**src/rtl/flex_fifo.sv**
```systemverilog
// Synchronous FIFO with registered-read or first-word-fall-through output,
// registered occupancy flags, sticky overflow/underflow and synchronous flush.
module flex_fifo #(
  parameter int WIDTH     = 32,
  parameter int DEPTH     = 8,
  parameter int FWFT      = 0,
  parameter int AFULL_TH  = DEPTH - 2,
  parameter int AEMPTY_TH = 2
) (
  input  logic                     clk,
  input  logic                     reset,
  input  logic                     we,
  input  logic [WIDTH-1:0]         din,
  input  logic                     re,
  input  logic                     flush,
  input  logic                     clear_err,
  output logic [WIDTH-1:0]         dout,
  output logic                     valid,
  output logic                     empty,
  output logic                     full,
  output logic                     almost_empty,
  output logic                     almost_full,
  output logic [$clog2(DEPTH):0]   count,
  output logic                     overflow,
  output logic                     underflow
);

  localparam int AW = $clog2(DEPTH);
  localparam int CW = AW + 1;
  localparam logic [CW-1:0] FULL_CNT = CW'(DEPTH);
  localparam logic [CW-1:0] AF_TH    = CW'(AFULL_TH);
  localparam logic [CW-1:0] AE_TH    = CW'(AEMPTY_TH);
  localparam bit IS_FWFT = (FWFT != 0);

  logic [WIDTH-1:0] mem_q [DEPTH];
  logic [AW-1:0]    wr_ptr_q, wr_ptr_d, rd_ptr_q, rd_ptr_d;
  logic [CW-1:0]    count_q, count_d;
  logic [WIDTH-1:0] dout_q, dout_d;
  logic             valid_q, valid_d;
  logic             empty_q, empty_d, full_q, full_d;
  logic             aempty_q, aempty_d, afull_q, afull_d;
  logic             ovf_q, ovf_d, unf_q, unf_d;
  logic             wr_acc, rd_acc;

  // Acceptance uses pre-edge flags, so a full FIFO takes only the read
  // and an empty FIFO takes only the write.
  always_comb begin
    wr_acc   = we & ~full_q & ~flush;
    rd_acc   = re & ~empty_q & ~flush;
    wr_ptr_d = wr_ptr_q;
    rd_ptr_d = rd_ptr_q;
    count_d  = count_q;
    dout_d   = dout_q;
    valid_d  = 1'b0;
    ovf_d    = ovf_q;
    unf_d    = unf_q;
    if (flush) begin
      wr_ptr_d = '0;
      rd_ptr_d = '0;
      count_d  = '0;
    end else begin
      if (wr_acc) wr_ptr_d = wr_ptr_q + AW'(1);
      if (rd_acc) begin
        rd_ptr_d = rd_ptr_q + AW'(1);
        dout_d   = mem_q[rd_ptr_q];
        valid_d  = 1'b1;
      end
      case ({wr_acc, rd_acc})
        2'b10:   count_d = count_q + CW'(1);
        2'b01:   count_d = count_q - CW'(1);
        default: count_d = count_q;
      endcase
      // A new error on the same edge as clear_err wins.
      ovf_d = (ovf_q & ~clear_err) | (we & full_q);
      unf_d = (unf_q & ~clear_err) | (re & empty_q);
    end
    empty_d  = (count_d == '0);
    full_d   = (count_d == FULL_CNT);
    aempty_d = (count_d <= AE_TH);
    afull_d  = (count_d >= AF_TH);
  end

  always_ff @(posedge clk or posedge reset) begin
    if (reset) begin
      wr_ptr_q <= '0;
      rd_ptr_q <= '0;
      count_q  <= '0;
      dout_q   <= '0;
      valid_q  <= 1'b0;
      empty_q  <= 1'b1;
      full_q   <= 1'b0;
      aempty_q <= 1'b1;
      afull_q  <= 1'b0;
      ovf_q    <= 1'b0;
      unf_q    <= 1'b0;
    end else begin
      wr_ptr_q <= wr_ptr_d;
      rd_ptr_q <= rd_ptr_d;
      count_q  <= count_d;
      dout_q   <= dout_d;
      valid_q  <= valid_d;
      empty_q  <= empty_d;
      full_q   <= full_d;
      aempty_q <= aempty_d;
      afull_q  <= afull_d;
      ovf_q    <= ovf_d;
      unf_q    <= unf_d;
    end
  end

  // Storage is deliberately not reset.
  always_ff @(posedge clk) begin
    if (wr_acc) mem_q[wr_ptr_q] <= din;
  end

  // In FWFT mode the head entry is shown directly; dout_q keeps the last
  // popped word so dout holds once the FIFO drains or is flushed.
  assign dout         = (IS_FWFT && !empty_q) ? mem_q[rd_ptr_q] : dout_q;
  assign valid        = IS_FWFT ? ~empty_q : valid_q;
  assign empty        = empty_q;
  assign full         = full_q;
  assign almost_empty = aempty_q;
  assign almost_full  = afull_q;
  assign count        = count_q;
  assign overflow     = ovf_q;
  assign underflow    = unf_q;

endmodule

```
**config.mk**
```make
export PLATFORM = ihp-sg13g2
export DESIGN_NAME = flex_fifo
export DESIGN_NICKNAME = d
export VERILOG_FILES = /design/src/rtl/flex_fifo.sv
export SDC_FILE = /design/constraint.sdc
export NUM_CORES = 1
export LEC_CHECK = 0
export BUFFER_PORTS_ARGS = -buffer_cell sg13g2_buf_2
export CAP_MARGIN = 20
export CELL_PAD_IN_SITES_DETAIL_PLACEMENT = 0
export CELL_PAD_IN_SITES_GLOBAL_PLACEMENT = 2
export CORE_UTILIZATION = 30
export DETAILED_ROUTE_END_ITERATION = 10
export GPL_TIMING_DRIVEN = 0
export PLACE_DENSITY = 0.59
export SKIP_CTS_REPAIR_TIMING = 1
export SLEW_MARGIN = 0
export SYNTH_ARGS = -nofsm -noshare
export SYNTH_HDL_FRONTEND = slang
export SYNTH_SLANG_ARGS = --single-unit
export TNS_END_PERCENT = 1
```
**constraint.sdc**
```tcl
create_clock -name clk -period 1.1 [get_ports clk]
set_input_delay 0.055 -clock clk [delete_from_list [all_inputs] [get_ports clk]]
set_output_delay 0.055 -clock clk [all_outputs]
set_load 0.01 [all_outputs]
```
==> run_results.csv, run 1 <==
group,metric,value,unit
outcome,status,"complete, but fails checks",
outcome,violations,"setup timing",
clock_network,htreeDepth,3,
drt,ant_nets,0,
drt,first_pass_iters,4,
finish,drive_gt1_share,20.7,%
drt,avgRoutedWirePerCell,37.3,um
critical_path,r2r-start,"full",
drt,vias,7987,
critical_path,critPathLaunchType,"flop",
finish,nets,1439,
die,tap_cells,0,
grt,grt_pass1_wl,74.6,mm
drt,wl_metal3,24.6,mm
drt,vias_per_cell,5.70,
hold_path,hold_class,"input pin to flop",
logic_synthesis,synth_xor_area_share,0.576,%
logic_synthesis,synth_compound_area_share,2.86,%
critical_path,cp_max_fo,8,
critical_path,crit_type,"flop to flop",
die,die_y,325,um
die,num_rows,76,
sta,drv_fanout,0,
logic_synthesis,netlist_area,0.0252,mm^2
logic_synthesis,ys_types,33,
sta,slew_viol_final,0,
critical_path,crit_top_cell,"buf_16",
sta,min_period,1180,ps
sta,setup_ws,-82.9,ps
drt,drtIter0Drc,253,
die,die_w,325,um
clock_network,clk_latency,270,ps
critical_path,rr_worst_depth,7,
drt,drc_errors,0,
drt,drt-metal2-wl,27.6,mm
grt,gr-usage-all-layers,6.45,%
critical_path,max_stage_delay,190,ps
placement,gp_congestion,0.464,
placement,hpwl,38.3,mm
die,start_util,30.3,%
sta,hold_viol,0,
critical_path,crit_slowest_cell,"dfrbpq_2",
grt,grt_max_degree,9,
logic_synthesis,syn_avg_cell_area,26.9,um^2
logic_synthesis,synth_top_area_cell,"dfrbpq_1",
logic_synthesis,yosysTopAreaCellShare,59.2,%
power,irDropWorstVdd,14.5,mV
finish,area_delta_synth_final,30.3,%
die,num_io_pins,81,
clock_network,cts_tree,"built",
drt,metal4_length,152,um
job,drv_cap,0,
clock_network,clock_sinks,305,
power,cellLeakagePower,3.43,uW
logic_synthesis,synthCells,936,
logic_synthesis,synth_common_cells,"dfrbpq_1, mux2_1, mux4_1, buf_1, nand2_1",
logic_synthesis,yosysWarnings,1,
logic_synthesis,synth_simple_gate_area_share,4.22,%
critical_path,rrSetupSlack,-80,ps
clock_network,clock_path_buffers,3,
grt,antenna_found_initial,0,
clock_network,clock-root-buffer,"buf_16",
critical_path,worstSetupEndpointType,"flop",
critical_path,cp.required,1250,ps
placement,placedCellCount,1306,
placement,portBuffers,48,
critical_path,path_cells,"nand2b_2, buf_16, nor4_2, buf_4, buf_8, buf_16, mux2_1",
logic_synthesis,synth_comb_area_leader,"multiplexers",
die,core_area,0.0832,mm^2
power,p_per_area,1040,mW/mm^2
logic_synthesis,ys_ff_latch,305,
logic_synthesis,synthMuxAreaShare,28.2,%
critical_path,critPathLaunch,"full",
sta,timing.final.crit_share,108,%
critical_path,arrival,1330,ps
sta,fmax,0.845,GHz
sta,rsz0062_at_grt,"yes",
logic_synthesis,synth.most_common_cell,"dfrbpq_1",
sta,skew,5.91,ps
critical_path,critPathCapture,"mem_q[2][24]",
logic_synthesis,synthTopCellsByArea,"dfrbpq_1, mux2_1, mux4_1, buf_8, buf_1",
sta,setup_violations,208,
logic_synthesis,ys_seq_area_share,59.2,%
grt,grt_pass1_vias,8767,
finish,num_antenna_cells,0,
critical_path,worstReg2RegEnd,"mem_q[2][24]",
sta,worst_pin_slew,337,ps
grt,overflow,0,
die,die-area,0.106,mm^2
clock_network,cts-buffers-inserted,48,
clock_network,clkTransAtPathRegs,30,ps
sta,slew_headroom,86.5,%
drt,drt_wl_total,52.3,mm
finish,fill_cells,4864,
logic_synthesis,synth-main-ff-cell,"dfrbpq_1",
finish,final_util,39.5,%
power,fin_total_pwr,34300,uW
finish,final_cells,1402,
==> area by class of cell <==
cell class                 instances  area [um^2]  share of cell area [%]
buffer                            94         1590                    4.84
clock buffer                      50         2270                    6.90
clock inverter                     1         5.44                  0.0166
inverter                           6         32.7                  0.0994
multi-input combinational        526         9220                    28.1
sequential                       305        14900                    45.5
tie                              256         1860                    5.66
timing repair buffer             164         2920                    8.90
==> sequential cells by signal (all words and copies together), names as in the netlist <==
register	flops
mem_q	256
dout	32
count	4
rd_ptr_q	3
wr_ptr_q	3
almost_empty	1
almost_full	1
empty	1
full	1
overflow	1
underflow	1
valid	1
==> through the flow <==
step	instance area [um^2]	TNS, ps	setup WS (ps)	hold slack, ps
final	32800	-8730	-82.9	42.2
after global routing	32800	-24560	-155	11.1
after CTS	30300	-178700	-1020	-52.4
after detailed placement	28000	-177060	-1030	271
after global placement	27500	-101760	-832	268
after floorplan	27100	-5440	-69.5	164
==> worst min path at each step <==
stage	endpoint	startpoint	slack [ps]	cells past startpoint
after global routing	overflow	clear_err	10	4
final	overflow	clear_err	40	4
after global placement	overflow	we	270	3
after CTS	overflow	we	-50	3
after detailed placement	overflow	we	270	3
after floorplan	overflow	we	160	2
==> power by group <==
| part | internal (uW) | switching, uW |
|---|---|---|
| Combinational | 3160 | 1880 |
| Sequential | 18400 | 804 |
| Clock | 6620 | 3450 |
==> metal layers <==
layer   global-route usage (%)  part of all wire, %
Metal3                    11.2                   47
Metal2                    14.9                   53
Metal5                       0                    0
Metal4                       0                 0.29
==> layout by cell type (no fill, tap or decap), types with 7 or more instances in the layout <==
cell type and count:
o21ai_1 38, tiehi 256, inv_1 7, a21oi_1 11, buf_4 18, mux2_1 248, nor2_1 11, buf_8 42
buf_16 94, nor2b_1 23, buf_2 78, dfrbpq_1 302, a21oi_2 24, nor2b_2 12, buf_1 75, nand2_1 38
mux2_2 9, mux4_1 64
==> worst max-delay path: cells and delay by family (launching register included) <==
kind	cells	cell delay, ps
buffers and inverters	4	430
DFF	1	190
muxes	1	150
and+or+nand+nor	2	280
==> cells by family after synthesis <==
logic type / after synthesis
muxes: 321
DFF: 305
and+or+nand+nor: 117
buffers and inverters: 104
AOI/OAI and AO/OA: 78
xor gates and xnor gates: 10
other: 1
No activity file was read; power rests on OpenSTA's default activity.
==> inputs of run 2 (changes only) <==
PLACE_DENSITY = unset   (was 0.59)
PLACE_DENSITY_LB_ADDON = 0.15   (was unset)
SETUP_SLACK_MARGIN = 0.2   (was unset)
==> run 2 against run 1 <==
The run still ends with setup timing unresolved. Total power barely moved. Non-clock buffer count fell by 11. Global-route usage rose by 0.24 points. Sequential power barely moved. Sequential cell count did not move. Clock-buffer cell count did not move. Clock power barely moved. Largest power group unchanged.
==> run_results.csv, run 2 (synthesis results as in run 1) <==
group,metric,value,unit
outcome,status,"complete, but fails checks",
outcome,violations,"setup timing",
clock_network,clock_path_buffers,3,
sta,skew,5.35,ps
sta,slew_headroom,87.4,%
die,die_y,325,um
drt,metal4_length,273,um
placement,hpwl,39.8,mm
sta,fmax,0.821,GHz
power,clkPwrFrac,29.4,%
sta,hold_viol,0,
sta,timing.hold.ws,76.1,ps
finish,final_area,0.0329,mm^2
sta,slew_viol_final,0,
finish,area_delta_synth_final,30.4,%
sta,timing.final.crit_share,111,%
sta,worst_pin_slew,315,ps
die,tap_cells,0,
drt,first_pass_iters,4,
power,swShare,17.9,%
grt,grt_pass1_wl,77.1,mm
critical_path,cp.required,1250,ps
clock_network,clock_sinks,305,
clock_network,clock-root-buffer,"buf_16",
grt,overflow,0,
placement,portBuffers,48,
critical_path,rr_worst_depth,8,
finish,largest_register_ffs,256,
power,power_frac_seq,55.9,%
power,p_per_area,1040,mW/mm^2
grt,gr-usage-all-layers,6.68,%
critical_path,cp_num_cells,8,
sta,setup_violations,217,
critical_path,max_stage_delay,190,ps
hold_path,hold_class,"input pin to flop",
finish,regMostFlops,"mem_q",
power,p_sw,6150,uW
drt,drt_wl_total,53.6,mm
critical_path,rrSetupSlack,-120,ps
power,cellLeakagePower,3.42,uW
finish,num_antenna_cells,0,
drt,drtIter0Drc,246,
finish,drive_gt1_share,20.1,%
critical_path,crit_type,"flop to flop",
drt,drt-metal2-wl,27.4,mm
drt,avgRoutedWirePerCell,38.5,um
grt,grt_pass1_vias,9026,
critical_path,r2r-start,"full",
job,drv_cap,0,
grt,antenna_found_initial,0,
critical_path,critPathCapture,"mem_q[3][24]",
critical_path,path_cells,"nand2b_2, buf_8, buf_16, nor4_2, buf_4, buf_8, buf_16, mux2_1",
clock_network,clkTransAtPathRegs,20,ps
die,core_area,0.0832,mm^2
critical_path,crit_buf_inv,5,
drt,vias_per_cell,5.81,
finish,fill_cells,4888,
die,start_util,30.3,%
drt,wl_metal3,25.9,mm
critical_path,critPathLaunchType,"flop",
power,pwr-share-comb,14.7,%
placement,placed_cell_area,0.0280,mm^2
critical_path,path_delay_family,"buffers and inverters",
critical_path,worstSetupEndpointType,"flop",
critical_path,worstReg2RegEnd,"mem_q[3][24]",
sta,rsz0062_at_grt,"yes",
finish,final_common_cell,"dfrbpq_1",
power,irDropWorstVdd,18.4,mV
drt,vias,8088,
sta,drv_fanout,0,
die,num_io_pins,81,
sta,tns,-11390,ps
critical_path,critPathLaunch,"full",
clock_network,clk_latency,270,ps
critical_path,arrival,1370,ps
grt,grt_max_degree,9,
power,intPower,28100,uW
clock_network,cts_tree,"built",
clock_network,cts-buffers-inserted,48,
finish,nets,1428,
sta,min_period,1220,ps
die,die-area,0.106,mm^2
drt,drc_errors,0,
critical_path,cp_max_fo,8,
clock_network,htreeDepth,3,
sta,setup_ws,-118,ps
critical_path,crit_slowest_cell,"dfrbpq_2",
die,num_rows,76,
die,die_w,325,um
drt,ant_nets,0,
finish,layout_common_cells,"dfrbpq_1, tiehi, mux2_1, buf_16, buf_2",
placement,gp_congestion,0.484,
## run 2: layout make-up
cell class	instances	area, um^2	share of cell area (%)
flip-flops and latches	305	14900	45.4
tie cells	256	1860	5.65
multi-input cells	526	9190	27.9
repair buffers	149	2890	8.79
inverters	6	32.7	0.0993
clock buffers	50	2270	6.90
clock inverters	1	5.44	0.0166
plain buffers	98	1700	5.16
## run 2: metrics by stage
stage               cells  utilization (%)  worst slack, ps  power (uW)
detailed placement   1305             33.7            -1040       23800
CTS                  1356             36.4            -1050       34000
global placement     1239             33.1             -833       23700
floorplan            1191                -            -69.5       22300
global route         1391             39.5             -194       35500
finish               1391             39.5             -118       34300
## run 2: how the worst min path moves through the flow
stage / startpoint / end / cells after the start / slack, ps
after floorplan: we / overflow / 2 / 160
after global placement: dout[3] / dout[3] / 2 / 270
after detailed placement: dout[6] / dout[6] / 2 / 280
after CTS: we / overflow / 3 / -40
after global routing: din[27] / mem_q[4][27] / 2 / 50
final: re / rd_ptr_q[1] / 4 / 80
## run 2: layer usage
| metal | global-route usage [%] | vias up | part of all wire, % |
|---|---|---|---|
| Metal1 | - | 4350 | - |
| Metal2 | 15.1 | 3706 | 51 |
| Metal3 | 11.9 | 30 | 48 |
| Metal4 | 0 | 2 | 0.51 |
| Metal5 | 0 | - | 0.0037 |
## run 2: worst reg2reg max path: cells and delay by family (launching register included)
kind	cells	stage delay (ps)
buf+inv	5	510
flops	1	190
mux	1	160
simple gates	2	250
## run 2: power by group through the flow
stage	clock network, uW	registers [uW]	logic, uW
final	10100	19200	5030
after global routing	10600	19400	5510
after CTS	10200	19200	4560
after detailed placement	0	19300	4530
after global placement	0	19300	4410
after floorplan	0	19100	3160
